$ cat src/rtl/cpu_sequencer_if.sv
// Purpose: fetch and load/store handshake between cpu_sequencer and memory_arbiter.
// Latency: none, plain wires.
// Backpressure: none here; the arbiter stalls the sequencer by withholding fetch_valid / mem_done.
interface cpu_sequencer_if;
    logic fetch_req;      // arbiter pc_valid, one-cycle pulse
    logic fetch_valid;    // arbiter instruction_valid
    logic mem_read_req;   // arbiter read_enable, level
    logic mem_write_req;  // arbiter write_enable, level
    logic mem_done;       // arbiter read_write_valid

    modport master (
        output fetch_req,
        output mem_read_req,
        output mem_write_req,
        input  fetch_valid,
        input  mem_done
    );

    modport slave (
        input  fetch_req,
        input  mem_read_req,
        input  mem_write_req,
        output fetch_valid,
        output mem_done
    );
endinterface

$ cat src/rtl/cpu_sequencer.sv
// Purpose: multi-cycle FETCH/EXEC/MEM/WB control FSM for the rv32i core, with bus watchdog and perf counters.
// Latency: 4 cycles per ALU instruction with a 1-cycle fetch; loads/stores add one cycle per MEM wait cycle.
// Backpressure: waits in WAIT_F / MEM until fetch_valid / mem_done; a watchdog expiry there faults permanently.
module cpu_sequencer #(
    parameter int TIMEOUT_CYCLES = 256,
    parameter int CNT_WIDTH      = 64
) (
    input  logic                 CLK,
    input  logic                 RSTn,
    cpu_sequencer_if.master      bus,
    input  logic                 pc_stall,
    input  logic                 is_load,
    input  logic                 is_store,
    input  logic                 illegal_instr,
    output logic                 pc_update,
    output logic                 rf_write_en,
    output logic                 halted,
    output logic                 fault,
    output logic [1:0]           fault_cause,
    output logic [CNT_WIDTH-1:0] cycle_count,
    output logic [CNT_WIDTH-1:0] instret_count
);
    localparam int              WD_W    = $clog2(TIMEOUT_CYCLES + 1);
    // Watchdog holds the number of bus-wait cycles already missed; the wait
    // cycle that sees this value is the last one allowed.
    localparam logic [WD_W-1:0] WD_LAST = WD_W'(TIMEOUT_CYCLES - 1);

    localparam logic [1:0] CAUSE_ILLEGAL   = 2'b01;
    localparam logic [1:0] CAUSE_FETCH_TO  = 2'b10;
    localparam logic [1:0] CAUSE_MEM_TO    = 2'b11;

    typedef enum logic [2:0] {
        S_IDLE,
        S_FETCH,
        S_WAIT_F,
        S_EXEC,
        S_MEM,
        S_WB,
        S_FAULT
    } state_t;

    state_t                state_q, state_d;
    logic [WD_W-1:0]       wd_q, wd_d;
    logic [1:0]            cause_q, cause_d;
    logic [CNT_WIDTH-1:0]  cycle_q, instret_q;
    logic                  wd_expired;

    assign wd_expired = (wd_q == WD_LAST);

    // State, watchdog and latched fault cause.
    always_ff @(posedge CLK or negedge RSTn) begin
        if (!RSTn) begin
            state_q <= S_IDLE;
            wd_q    <= '0;
            cause_q <= 2'b00;
        end else begin
            state_q <= state_d;
            wd_q    <= wd_d;
            cause_q <= cause_d;
        end
    end

    // Next-state logic; a response arriving in the expiring wait cycle beats the watchdog.
    always_comb begin
        state_d = state_q;
        wd_d    = wd_q;
        cause_d = cause_q;
        case (state_q)
            S_IDLE: begin
                if (!pc_stall) state_d = S_FETCH;
            end
            S_FETCH: begin
                wd_d    = '0;
                state_d = S_WAIT_F;
            end
            S_WAIT_F: begin
                if (bus.fetch_valid) begin
                    state_d = S_EXEC;
                end else if (wd_expired) begin
                    state_d = S_FAULT;
                    cause_d = CAUSE_FETCH_TO;
                end else begin
                    wd_d = wd_q + WD_W'(1);
                end
            end
            S_EXEC: begin
                if (illegal_instr || (is_load && is_store)) begin
                    state_d = S_FAULT;
                    cause_d = CAUSE_ILLEGAL;
                end else if (is_load || is_store) begin
                    wd_d    = '0;
                    state_d = S_MEM;
                end else begin
                    state_d = S_WB;
                end
            end
            S_MEM: begin
                if (bus.mem_done) begin
                    state_d = S_WB;
                end else if (wd_expired) begin
                    state_d = S_FAULT;
                    cause_d = CAUSE_MEM_TO;
                end else begin
                    wd_d = wd_q + WD_W'(1);
                end
            end
            S_WB: begin
                state_d = pc_stall ? S_IDLE : S_FETCH;
            end
            S_FAULT: begin
                state_d = S_FAULT;
            end
            default: begin
                state_d = S_IDLE;
            end
        endcase
    end

    // Free-running cycle counter and retired-instruction counter, both wrapping.
    always_ff @(posedge CLK or negedge RSTn) begin
        if (!RSTn) begin
            cycle_q   <= '0;
            instret_q <= '0;
        end else begin
            cycle_q <= cycle_q + CNT_WIDTH'(1);
            if (state_q == S_WB) instret_q <= instret_q + CNT_WIDTH'(1);
        end
    end

    // Strobes decode the state register only; memory requests follow the decoded op while in MEM.
    always_comb begin
        bus.fetch_req     = (state_q == S_FETCH);
        bus.mem_read_req  = (state_q == S_MEM) && is_load;
        bus.mem_write_req = (state_q == S_MEM) && is_store;
        pc_update         = (state_q == S_WB);
        rf_write_en       = (state_q == S_WB);
        halted            = (state_q == S_IDLE);
        fault             = (state_q == S_FAULT);
    end

    assign fault_cause   = cause_q;
    assign cycle_count   = cycle_q;
    assign instret_count = instret_q;
endmodule

$ cat src/flat_wrapper.sv
// flat-port wrapper written by rule: the top's interface ports become plain ports
module cpu_sequencer_flat 
#(
    parameter int TIMEOUT_CYCLES = 256,
    parameter int CNT_WIDTH      = 64
)
  (CLK, RSTn, pc_stall, is_load, is_store, illegal_instr, pc_update, rf_write_en, halted, fault, fault_cause, cycle_count, instret_count, bus_fetch_req, bus_mem_read_req, bus_mem_write_req, bus_fetch_valid, bus_mem_done);
  cpu_sequencer_if bus_i ();
  input  logic CLK;
  input  logic RSTn;
  input  logic pc_stall;
  input  logic is_load;
  input  logic is_store;
  input  logic illegal_instr;
  output logic pc_update;
  output logic rf_write_en;
  output logic halted;
  output logic fault;
  output logic [1:0] fault_cause;
  output logic [CNT_WIDTH-1:0] cycle_count;
  output logic [CNT_WIDTH-1:0] instret_count;
  output wire logic [$bits(bus_i.fetch_req)-1:0] bus_fetch_req;
  output wire logic [$bits(bus_i.mem_read_req)-1:0] bus_mem_read_req;
  output wire logic [$bits(bus_i.mem_write_req)-1:0] bus_mem_write_req;
  input wire logic [$bits(bus_i.fetch_valid)-1:0] bus_fetch_valid;
  input wire logic [$bits(bus_i.mem_done)-1:0] bus_mem_done;
  assign bus_fetch_req = bus_i.fetch_req;
  assign bus_mem_read_req = bus_i.mem_read_req;
  assign bus_mem_write_req = bus_i.mem_write_req;
  assign bus_i.fetch_valid = bus_fetch_valid;
  assign bus_i.mem_done = bus_mem_done;
  cpu_sequencer #(.TIMEOUT_CYCLES(TIMEOUT_CYCLES), .CNT_WIDTH(CNT_WIDTH)) u_core (.CLK(CLK), .RSTn(RSTn), .bus(bus_i), .pc_stall(pc_stall), .is_load(is_load), .is_store(is_store), .illegal_instr(illegal_instr), .pc_update(pc_update), .rf_write_en(rf_write_en), .halted(halted), .fault(fault), .fault_cause(fault_cause), .cycle_count(cycle_count), .instret_count(instret_count));
endmodule
$ cat config.mk
export PLATFORM = ihp-sg13g2
export DESIGN_NAME = cpu_sequencer_flat
export DESIGN_NICKNAME = d
export VERILOG_FILES = /design/src/rtl/cpu_sequencer_if.sv /design/src/rtl/cpu_sequencer.sv /design/src/flat_wrapper.sv
export SDC_FILE = /design/constraint.sdc
export NUM_CORES = 1
export LEC_CHECK = 0
export ABC_AREA = 1
export BUFFER_PORTS_ARGS = -buffer_cell sg13g2_buf_4
export CELL_PAD_IN_SITES_DETAIL_PLACEMENT = 0
export CELL_PAD_IN_SITES_GLOBAL_PLACEMENT = 1
export CORE_ASPECT_RATIO = 0.7
export CORE_MARGIN = 20
export CORE_UTILIZATION = 30
export DETAILED_ROUTE_END_ITERATION = 16
export PLACE_DENSITY = 0.61
export SLEW_MARGIN = 20
export SYNTH_ARGS = -nofsm -noshare
export SYNTH_HDL_FRONTEND = slang
export SYNTH_SLANG_ARGS = --single-unit
$ cat constraint.sdc
create_clock -name CLK -period 2.4 [get_ports CLK]
set_clock_uncertainty 0.1 [all_clocks]
set_input_delay 0.12 -clock CLK [delete_from_list [all_inputs] [get_ports CLK]]
set_output_delay 0.12 -clock CLK [all_outputs]
set_load 0.005 [all_outputs]
After elaboration in Yosys (flattened, before gate mapping):

Index checks and enable logic that the tools add are counted.

* bits in registers: 142
* input bits: 8
* output and inout bits: 137
* word-level logic and storage cells: 53

* add/sub/neg operators: 3
* equality and inequality tests: 15
* muxes and demuxes: 20
* reduce and logical (&&, ||, !) cells: 10

Operators by type and width (count)
* 64-bit by 1-bit adder with 64-bit output, second input constant: 2
* 9-bit 2-to-1 mux: 5
* 9-bit case mux with 4 select lines: 1
* 3-bit case mux with 7 select lines: 1
* 3-bit 2-to-1 mux: 5
* 2-bit 2-to-1 mux: 5
* 9-bit by 1-bit adder with 9-bit output, second input constant: 1
* 3-bit == test, second input constant: 3
* 9-bit by 8-bit == test with 1-bit output, second input constant: 1
* 2-bit by 1-bit != test with 1-bit output, second input constant: 4
* 2-bit != test, second input constant: 4
* 3-bit by 2-bit == test with 1-bit output, second input constant: 2
* 2-bit case mux with 3 select lines: 1
* 6-bit AND reduction: 1
* 5-bit AND reduction: 1
* 4-bit nonzero test: 1
* 3-bit by 1-bit == test with 1-bit output, second input constant: 1
* 1-bit logical AND: 3
* 3-bit logical NOT: 1
* 3-bit nonzero test: 1
* 1-bit logical OR: 2
* 1-bit 2-to-1 mux: 2

Logic depth before layout (Yosys ltp):

Gate-level depths: netlist of run 1.

* depth in word-level cells: 4
* depth in mapped cells: 18
* mapped depth without buffers: 17

Worst setup path before layout of run 1:

OpenSTA, ideal clock, no wires.

* kind: register to register
* start: register u_core.state_q[1]
* end: register u_core.instret_q[62] (netlist: u_core.instret_count[62])
* library setup time: 0.123 ns
* arrival: 2.270 ns
* data required time: 2.177 ns
* slack: -0.093 ns
* stages on the path, launching flop included: 19
* path buffers: 1
* period minus slack after synthesis: 2.493 ns
* path through: dfrbpq_1 -> inv_8 -> nand2_2 -> nor2_2 -> nand4_1 -> nor3_2 -> nand4_1 -> nor3_2 -> nand4_1 -> buf_4 -> nor3_2 -> nand2_1 -> nor2b_2 -> nand2_2 -> nor2_1 -> nand2_2 -> inv_1 -> nand4_1 -> xnor2_1

* cells in the longest elaborated chain, start to end: 1

Ends and longest elaborated chain
* start, declared: RTL line cpu_sequencer.sv:42 `state_t state_q, state_d;`
* start signal, assigned: RTL line cpu_sequencer.sv:57 `state_q <= state_d;`
* 3-bit == test
* named net pc_update: RTL line flat_wrapper.sv:15 `output logic pc_update;`
* end signal, assigned: RTL line cpu_sequencer.sv:126 `if (state_q == S_WB) instret_q <= instret_q + CNT_WIDTH'(1);`
* end, declared: RTL line cpu_sequencer.sv:45 `logic [CNT_WIDTH-1:0] cycle_q, instret_q;`

The timed path passes the listed nets, and every way through them passes these cells.
A chain may end at the register's enable or synchronous reset.

Worst setup path after layout of run 1:

* start: register u_core.cycle_q[2] (netlist: u_core.cycle_count[2])
* end: register u_core.cycle_q[61] (netlist: u_core.cycle_count[61])

* cells in the longest elaborated chain, start to end: 1

Ends and longest elaborated chain
* start, declared: RTL line cpu_sequencer.sv:45
* start signal, assigned: RTL line cpu_sequencer.sv:125 `cycle_q <= cycle_q + CNT_WIDTH'(1);`
* 64-bit by 1-bit adder with 64-bit output: RTL line cpu_sequencer.sv:125

Every way passes these cells.

==> qor.yml, run 1 <==
synth:
  ys_ff_latch: 142
  synthTopCellsByCount: "dfrbpq_1, inv_1, nand2_1"
  yosysSeqAreaShare: 0.570
  synth_warnings: 1
  synth_nets: 717
  avgSynthCellArea_um2: 17.2
  ys_top_cells_by_area: "dfrbpq_1, xnor2_1, inv_1, nand2_1, nor2_1"
  synthesis.area_um2: 12200
  ys_types: 32
  synth_top_area_cell: "dfrbpq_1"
  yosys.cell_count.top_type: "dfrbpq_1"
  netlist_instances: 709
  synth_top_area_share: 0.570
  ys.flop_type: "dfrbpq_1"
placed_design:
  io_buffer_count: 144
  dp_cells: 919
  dpl_worst_slack_ns: -0.102
  gp_congestion: 0.532
  placed_cell_area_um2: 14800
  dpl.hpwl_um: 20600
power_and_ir_drop:
  peakVddDrop_mv: 5.43
  leakagePower_nw: 1510
  p_per_area_nw_per_um2: 398
  total_power_mw: 6.73
timing:
  setup_viol: 0
  timing.fmax_ghz: 0.427
  hold_ws_ns: 0.180
  fin_setup_tns_ns: 0
  drv_fanout: 1
  period_needed_ns: 2.34
  slew_viol_final: 0
  worst_pin_slew_ns: 0.319
  fin_ws_ns: 0.0594
  finalHoldViolations: 0
  slew_headroom: 0.873
  min_period_over_period: 0.975
  grt_setup_unrepaired: "yes"
clock_network:
  path_clk_slew_ns: 0.02
  clock_sinks: 142
  cts_max_level: 5
  clk_path_buf_depth: 3
  clock_latency_ns: 0.37
  clockRootBuffer: "buf_8"
  tritoncts: "built"
  cts_made_buffers: 49
critical_path:
  cp_max_fo: 4
  critPathKind: "flip-flop to flip-flop"
  endpoint_kind: "flip-flop"
  cp-start-kind: "flip-flop"
  cp_data_required_time_ns: 2.54
  cp_data_arrival_time_ns: 2.48
status:
  violations: "max-fanout violations"
  status: "finished, violations left"
job:
  cap_viol_max_count: 0
die:
  core_area_um2: 39200
  die_w_um: 281
  tap_cells: 0
  ios: 145
  dieArea_um2: 58700
  row_count: 43
  die_h_um: 209
  start_util: 0.312
hold_path:
  hold_path_class: "flip-flop to flip-flop"
layout:
  finalNonFillerCells: 1024
  area_growth_pct: 38.5
  nNetsFinal: 1020
  stdcell_area_um2: 16900
  fin_util: 0.432
  drive_gt1_frac: 0.255
  n_antenna_cell: 0
grt:
  grt_use_total: 0.0587
  grt_overflow: 0
  antenna_found_initial: 0
  grt_max_degree: 17
  grt_pass1_vias: 5985
  grt_pass1_wl_um: 40200
route:
  via_count: 5530
  wl_per_cell_um: 25.6
  ant_nets: 0
  drc: 0
  drt_wl_total_um: 26200
  viasPerCell: 5.40
  wl_metal4_um: 108
  metal3_length_um: 12800
  wl_metal2_um: 13400
  first_pass_iters: 4
  drt_iter0_drc: 178
==> power breakdown <==
| part | total [mW] | internal (mW) | switching [mW] |
|---|---|---|---|
| combinational | 0.489 | 0.215 | 0.274 |
| sequential | 3.38 | 3.33 | 0.0494 |
| clock | 2.86 | 1.99 | 0.871 |
| total | 6.73 | 5.54 | 1.19 |
==> cell families (layout without fill, tap and decap cells) <==
| group | count (synthesis) | in the layout | synth area share |
|---|---|---|---|
| and+or+nand+nor | 307 | 307 | 0.222 |
| AOI/OAI and AO/OA | 54 | 54 | 0.0407 |
| DFF | 142 | 142 | 0.570 |
| buffers and inverters | 116 | 431 | 0.0602 |
| xor gates and xnor gates | 89 | 89 | 0.106 |
| muxes | 1 | 1 | 0.00149 |
==> routing by layer <==
| metal | track usage | share of wire |
|---|---|---|
| Metal2 | 0.130 | 0.51 |
| Metal5 | 0 | 0 |
| Metal4 | 0 | 0.0041 |
| Metal3 | 0.107 | 0.49 |
==> area by class of cell <==
class | instances | area [um^2]
Clock buffer | 49 | 1500
Multi-Input combinational cell | 451 | 4700
Sequential cell | 142 | 6960
Fill cell | 2382 | 22200
Clock inverter | 14 | 76.2
Inverter | 109 | 639
Timing Repair Buffer | 259 | 3040
==> worst max-delay path: stages (launching register included) <==
cell and delay [ns]:
dfrbpq_1 0.17, nand3_1 0.12, nor3_2 0.11, nand4_1 0.14, buf_4 0.13, buf_8 0.08
nor3_2 0.11, nand2_2 0.08, nor2_2 0.07, nand2_2 0.07, nor3_2 0.11, nand4_1 0.10
buf_2 0.10, nor3_2 0.12, nand4_1 0.14, buf_2 0.12, nor3_2 0.13, nand3_1 0.11
xnor2_1 0.11
==> state kept, by name, summed over array words and instances (netlist names) <==
register / count
u_core.cycle_count: 64
u_core.instret_count: 64
u_core.wd_q: 9
u_core.state_q: 3
u_core.fault_cause: 2
==> final timing paths <==
kind,from,end,slack (ns),cells past startpoint
min in group asynchronous,RSTn,u_core.cycle_count[48],0.24,2
worst max-delay path,u_core.cycle_count[2],u_core.cycle_count[61],0.06,18
worst min register to register,u_core.cycle_count[63],u_core.cycle_count[63],0.18,1
worst max register to register,u_core.cycle_count[2],u_core.cycle_count[61],0.06,18
worst min-delay path,u_core.cycle_count[63],u_core.cycle_count[63],0.18,1
max in group asynchronous,RSTn,u_core.wd_q[2],1.31,5
==> cell usage in the layout (no fill, tap or decap), drive strengths merged <==
cell type	Yosys	routed
a21oi	39	39
a22oi	4	4
and2	3	3
and3	5	5
and4	1	1
buf	7	301
dfrbpq	142	142
dlygate4sd3	0	7
inv	109	123
mux2	1	1
nand2	81	81
nand2b	5	5
nand3	24	24
nand3b	3	3
nand4	33	33
nor2	69	69
nor2b	24	24
nor3	45	45
nor4	12	12
o21ai	11	11
or2	1	1
or4	1	1
xnor2	60	60
xor2	29	29
==> what timing repair did <==
| action | in CTS | in global routing |
|---|---|---|
| gates resized for setup | 4 | 37 |
| setup buffers | 13 | 27 |
| endpoints found under the hold margin | 8 | 0 |
| pin swaps | 3 | 22 |
| hold buffers | 7 | 0 |
| setup endpoints to repair | 8 | 39 |
Power figures use the tool's default switching activity.
==> run 2, diff against run 1 <==
- PLACE_DENSITY: 0.61 -> 0.59
- clock period: 2.4 -> 2.5 ns (I/O delays scaled with it)
==> qor.yml, run 2 (synthesis results as in run 1) <==
status:
  status: "finished, violations left"
  violations: "max-fanout violations"
route:
  drt_wl_total_um: 26600
  drc: 0
  drt_iter0_drc: 178
  wl_per_cell_um: 26.6
  via_count: 5458
  viasPerCell: 5.46
  wl_metal2_um: 13600
  ant_nets: 0
  wl_metal4_um: 49
  metal3_length_um: 12900
  first_pass_iters: 4
die:
  tap_cells: 0
  row_count: 43
  dieArea_um2: 58700
  ios: 145
  core_area_um2: 39200
  start_util: 0.312
  die_w_um: 281
  die_h_um: 209
timing:
  timing.fmax_ghz: 0.430
  fin_ws_ns: 0.172
  slew_headroom: 0.871
  period_needed_ns: 2.33
  drv_fanout: 1
  finalHoldViolations: 0
  setup_viol: 0
  slew_viol_final: 0
  worst_pin_slew_ns: 0.323
  grt_setup_unrepaired: "yes"
  min_period_over_period: 0.931
grt:
  grt_max_degree: 17
  antenna_found_initial: 0
  grt_use_total: 0.0601
  grt_pass1_wl_um: 41000
  grt_pass1_vias: 5949
  grt_overflow: 0
placed_design:
  dpl_worst_slack_ns: -0.0619
  io_buffer_count: 144
  gp_congestion: 0.528
  dpl.hpwl_um: 20900
layout:
  drive_gt1_frac: 0.245
  layout_common_cells: "buf_4, dfrbpq_1, inv_1, buf_1, nand2_1"
  nNetsFinal: 996
  area_growth_pct: 36.4
  fillers: 2393
  mostFrequentLayoutCell: "buf_4"
  n_antenna_cell: 0
critical_path:
  endpoint_kind: "flip-flop"
  critPathKind: "flip-flop to flip-flop"
  cp-start-kind: "flip-flop"
  cp_data_arrival_time_ns: 2.47
  cp_max_fo: 4
  cp_data_required_time_ns: 2.65
power_and_ir_drop:
  total_power_mw: 6.47
  p_per_area_nw_per_um2: 388
  leakagePower_nw: 1520
  peakVddDrop_mv: 8.65
clock_network:
  path_clk_slew_ns: 0.03
  clockRootBuffer: "buf_8"
  clk_path_buf_depth: 3
  cts_max_level: 5
  cts_made_buffers: 49
  tritoncts: "built"
  clock_sinks: 142
  clock_latency_ns: 0.37
hold_path:
  hold_path_class: "input pin to asynchronous set/reset pin"
job:
  cap_viol_max_count: 0
## run 2: changes by cell type in the layout (fill, tap and decap cells not counted), moves of 2 or more
cell / delta
buf_1: -18
buf_2: -5
dfrbpq_1: -2
dfrbpq_2: +2
nand2_1: +3
nand2_2: -3
nor2_1: +4
nor2_2: -4
nor3_1: +4
nor3_2: -4
## run 2: power by group
group          internal (mW)  switching [mW]
clock                   1.91           0.847
sequential              3.20          0.0537
combinational          0.205           0.252
## run 2: per-layer routing
metal | track usage | share of wire | up-vias
Metal1 | - | - | 2990
Metal4 | 0 | 0.0018 | 0
Metal3 | 0.109 | 0.49 | 17
Metal2 | 0.134 | 0.51 | 2451
Metal5 | 0 | 0 | -
## run 2: layout make-up
cell class / count / area, um^2 / share of cell area
clock buffers: 49 / 1500 / 0.0903
inverters: 109 / 637 / 0.0382
flip-flops and latches: 142 / 6970 / 0.418
repair buffers: 235 / 2840 / 0.170
clock inverters: 14 / 76.2 / 0.00457
multi-input cells: 451 / 4640 / 0.278
## run 2: final timing paths
kind,slack [ns],startpoint,endpoint,cells after the start
max,0.17,u_core.state_q[1],u_core.instret_count[47],15
min,0.04,RSTn,u_core.cycle_count[1],2
max reg2reg,0.17,u_core.state_q[1],u_core.instret_count[47],15
min reg2reg,0.18,u_core.cycle_count[63],u_core.cycle_count[63],1
max in group asynchronous,1.71,RSTn,u_core.cycle_count[52],4
min in group CLK,0.18,u_core.cycle_count[63],u_core.cycle_count[63],1
## run 2: metrics by stage
stage	cells	util	hold WS (ns)	instance area (um^2)	TNS, ns
6_report	1000	0.425	0.0399	16700	0
5_1_grt	1000	0.425	0.0392	16700	-0.330
4_1_cts	981	0.418	0.0277	16400	0
3_5_place_dp	911	0.375	0.175	14700	-0.0619
3_3_place_gp	911	0.375	0.175	14700	-0.00121
2_1_floorplan	709	-	0.104	12200	0
## run 2: timing repair
action | in CTS | in global routing
hold buffers | 6 | 0
endpoints found under the hold margin | 4 | 0
resized for setup | 0 | 26
setup buffers | 1 | 19
pin swaps | 0 | 16
endpoints found under the setup margin | 3 | 33
## run 2: critical path, stage by stage, from the launching register on
cell and delay [ns]:
dfrbpq_2 0.20, inv_8 0.03, nand2_2 0.05, nor2_2 0.12, nand4_1 0.17, nor3_2 0.13
nand4_1 0.17, nor3_2 0.13, nand4_1 0.17, nor3_2 0.19, nand4_1 0.14, buf_2 0.11
nor3_2 0.14, nand3_1 0.16, buf_2 0.12, xnor2_1 0.09
==> run 3, diff against run 2 <==
--- a/config.mk
+++ b/config.mk
@@ -7,5 +7,5 @@
 export LEC_CHECK = 0
 export ABC_AREA = 1
-export BUFFER_PORTS_ARGS = -buffer_cell sg13g2_buf_4
+export BUFFER_PORTS_ARGS = -buffer_cell sg13g2_buf_2
 export CELL_PAD_IN_SITES_DETAIL_PLACEMENT = 0
 export CELL_PAD_IN_SITES_GLOBAL_PLACEMENT = 1
==> constraint.sdc (replaced) <==
create_clock -name CLK -period 2.5 [get_ports CLK]
set_clock_uncertainty 0.1 [all_clocks]
set_input_delay 0.5 -clock CLK [delete_from_list [all_inputs] [get_ports CLK]]
set_output_delay 0.5 -clock CLK [all_outputs]
set_load 0.005 [all_outputs]
==> qor.yml, run 3 (synthesis results as in run 1) <==
route:
  ant_nets: 0
  viasPerCell: 5.44
  metal3_length_um: 13100
  drt_wl_total_um: 26900
  via_count: 5427
  wl_metal4_um: 134
  first_pass_iters: 4
  wl_per_cell_um: 26.9
  drc: 0
  wl_metal2_um: 13600
  drt_iter0_drc: 163
placed_design:
  dpl.hpwl_um: 21100
  gp_congestion: 0.528
  io_buffer_count: 144
  dpl_worst_slack_ns: -0.00681
critical_path:
  r2r_setup_slack_ns: 0.10
  critPathSlowestCell: "nor3_2"
  critPathKind: "flip-flop to flip-flop"
  crit_start: "u_core.instret_count[1]"
  cpPeakStageDelay_ns: 0.20
  cp_num_buf_inv: 0
  cp-start-kind: "flip-flop"
  cp_data_arrival_time_ns: 2.54
  crit_path_cell_trace: "nand2_2 > nor3_2 > nand4_1 > nor3_2 > nand4_1 > nor3_2 > nand4_1 > nor3_2 > nand4_1 > nor3_2 > nand3_1 > nor3_2 > nor2b_1 > nor2_1"
  reg2reg_from: "u_core.instret_count[1]"
  cp_max_fo: 4
  crit_family: "simple AND/OR/NAND/NOR gates"
  cpMostUsedCell: "nor3_2"
  cp_data_required_time_ns: 2.65
  endpoint_kind: "flip-flop"
layout:
  layout_common_cells: "buf_2, dfrbpq_1, inv_1, buf_1, nand2_1"
  n_antenna_cell: 0
  nNetsFinal: 994
  drive_gt1_frac: 0.243
  area_growth_pct: 29.1
  mostFrequentLayoutCell: "buf_2"
  fin_util: 0.403
  fillers: 2502
grt:
  grt_use_total: 0.0603
  grt_pass1_vias: 5889
  grt_overflow: 0
  antenna_found_initial: 0
  grt_pass1_wl_um: 41100
  grt_max_degree: 17
timing:
  slew_viol_final: 0
  drv_fanout: 1
  finalHoldViolations: 0
  period_needed_ns: 2.40
  grt_setup_unrepaired: "yes"
  worst_pin_slew_ns: 0.376
  slew_headroom: 0.850
  hold_ws_ns: 0.183
  fin_ws_ns: 0.102
  timing.fmax_ghz: 0.417
  min_period_over_period: 0.959
  setup_viol: 0
clock_network:
  tritoncts: "built"
  holdBufCountCts: 0
  clock_latency_ns: 0.37
  path_clk_slew_ns: 0.03
  clk_path_buf_depth: 3
  cts_max_level: 5
  clockRootBuffer: "buf_8"
  cts_made_buffers: 49
  clock_sinks: 142
power_and_ir_drop:
  netSwitchingPower_mw: 1.15
  p_int_mw: 5.26
  swShare: 0.179
  p_per_area_nw_per_um2: 407
  leakagePower_nw: 1540
  power_frac_seq: 0.506
  peakVddDrop_mv: 10.0
  power_frac_clock: 0.429
  combPwrFrac: 0.065
die:
  die_w_um: 281
  die_h_um: 209
  ios: 145
  dieArea_um2: 58700
  tap_cells: 0
  row_count: 43
  start_util: 0.312
  core_area_um2: 39200
hold_path:
  holdCritStartpoint: "u_core.wd_q[6]"
  hold_path_class: "flip-flop to flip-flop"
job:
  cap_viol_max_count: 0
status:
  status: "finished, violations left"
  violations: "max-fanout violations"
==> run 3: cell count changes in the layout (fill, tap and decap cells not counted), moves of 4 or more <==
cell / delta
buf_2: +145
buf_1: +4
dlygate4sd3_1: -6
buf_4: -145
==> run 3: metrics by stage <==
| step | TNS (ns) | total power [mW] | area, um^2 | instances |
|---|---|---|---|---|
| floorplan | 0 | 3.51 | 12200 | 709 |
| global placement | -0.0518 | 3.67 | 13900 | 914 |
| detailed placement | -0.00681 | 3.68 | 13900 | 914 |
| CTS | 0 | 6.45 | 15500 | 977 |
| global route | -0.583 | 6.64 | 15800 | 998 |
| finish | 0 | 6.41 | 15800 | 998 |
==> run 3: path summary, 6_finish.rpt <==
check,depth (start not counted),end
worst max-delay path,14,u_core.instret_count[51]
worst min-delay path,2,u_core.wd_q[6]
worst max register to register,14,u_core.instret_count[51]
worst min register to register,2,u_core.wd_q[6]
max in group asynchronous,4,u_core.cycle_count[12]
min in group asynchronous,2,u_core.instret_count[54]
==> run 3: power groups by stage <==
| stage | Clock (mW) | Combinational, mW | Sequential (mW) |
|---|---|---|---|
| after floorplan | 0 | 0.252 | 3.26 |
| after global placement | 0 | 0.409 | 3.26 |
| after detailed placement | 0 | 0.412 | 3.26 |
| after CTS | 2.80 | 0.414 | 3.24 |
| after global routing | 2.92 | 0.472 | 3.25 |
| final | 2.75 | 0.418 | 3.24 |
==> run 3: layout make-up <==
| type | instances | area (um^2) | area share |
|---|---|---|---|
| clock inverter | 14 | 76.2 | 0.00483 |
| timing repair buffer | 233 | 1980 | 0.126 |
| inverter | 109 | 639 | 0.0405 |
| multi-input combinational | 451 | 4600 | 0.292 |
| sequential | 142 | 6970 | 0.442 |
| clock buffer | 49 | 1500 | 0.0954 |
==> run 3: tightest hold or removal path, stage by stage (launching register included) <==
cell and delay (ns):
dfrbpq_1 0.17, a21oi_1 0.04, nor2b_1 0.03
==> run 3: per-layer routing <==
metal / vias up / part of all wire / track usage
Metal5: - / 0 / 0
Metal4: 0 / 0.0050 / 0
Metal3: 18 / 0.49 / 0.108
Metal2: 2422 / 0.51 / 0.135
Metal1: 2987 / - / -
==> run 3: what timing repair did <==
item                       CTS  global route
pin swaps                    0            22
setup endpoints to repair    2            26
resized for setup            2            24
setup buffers                0            23
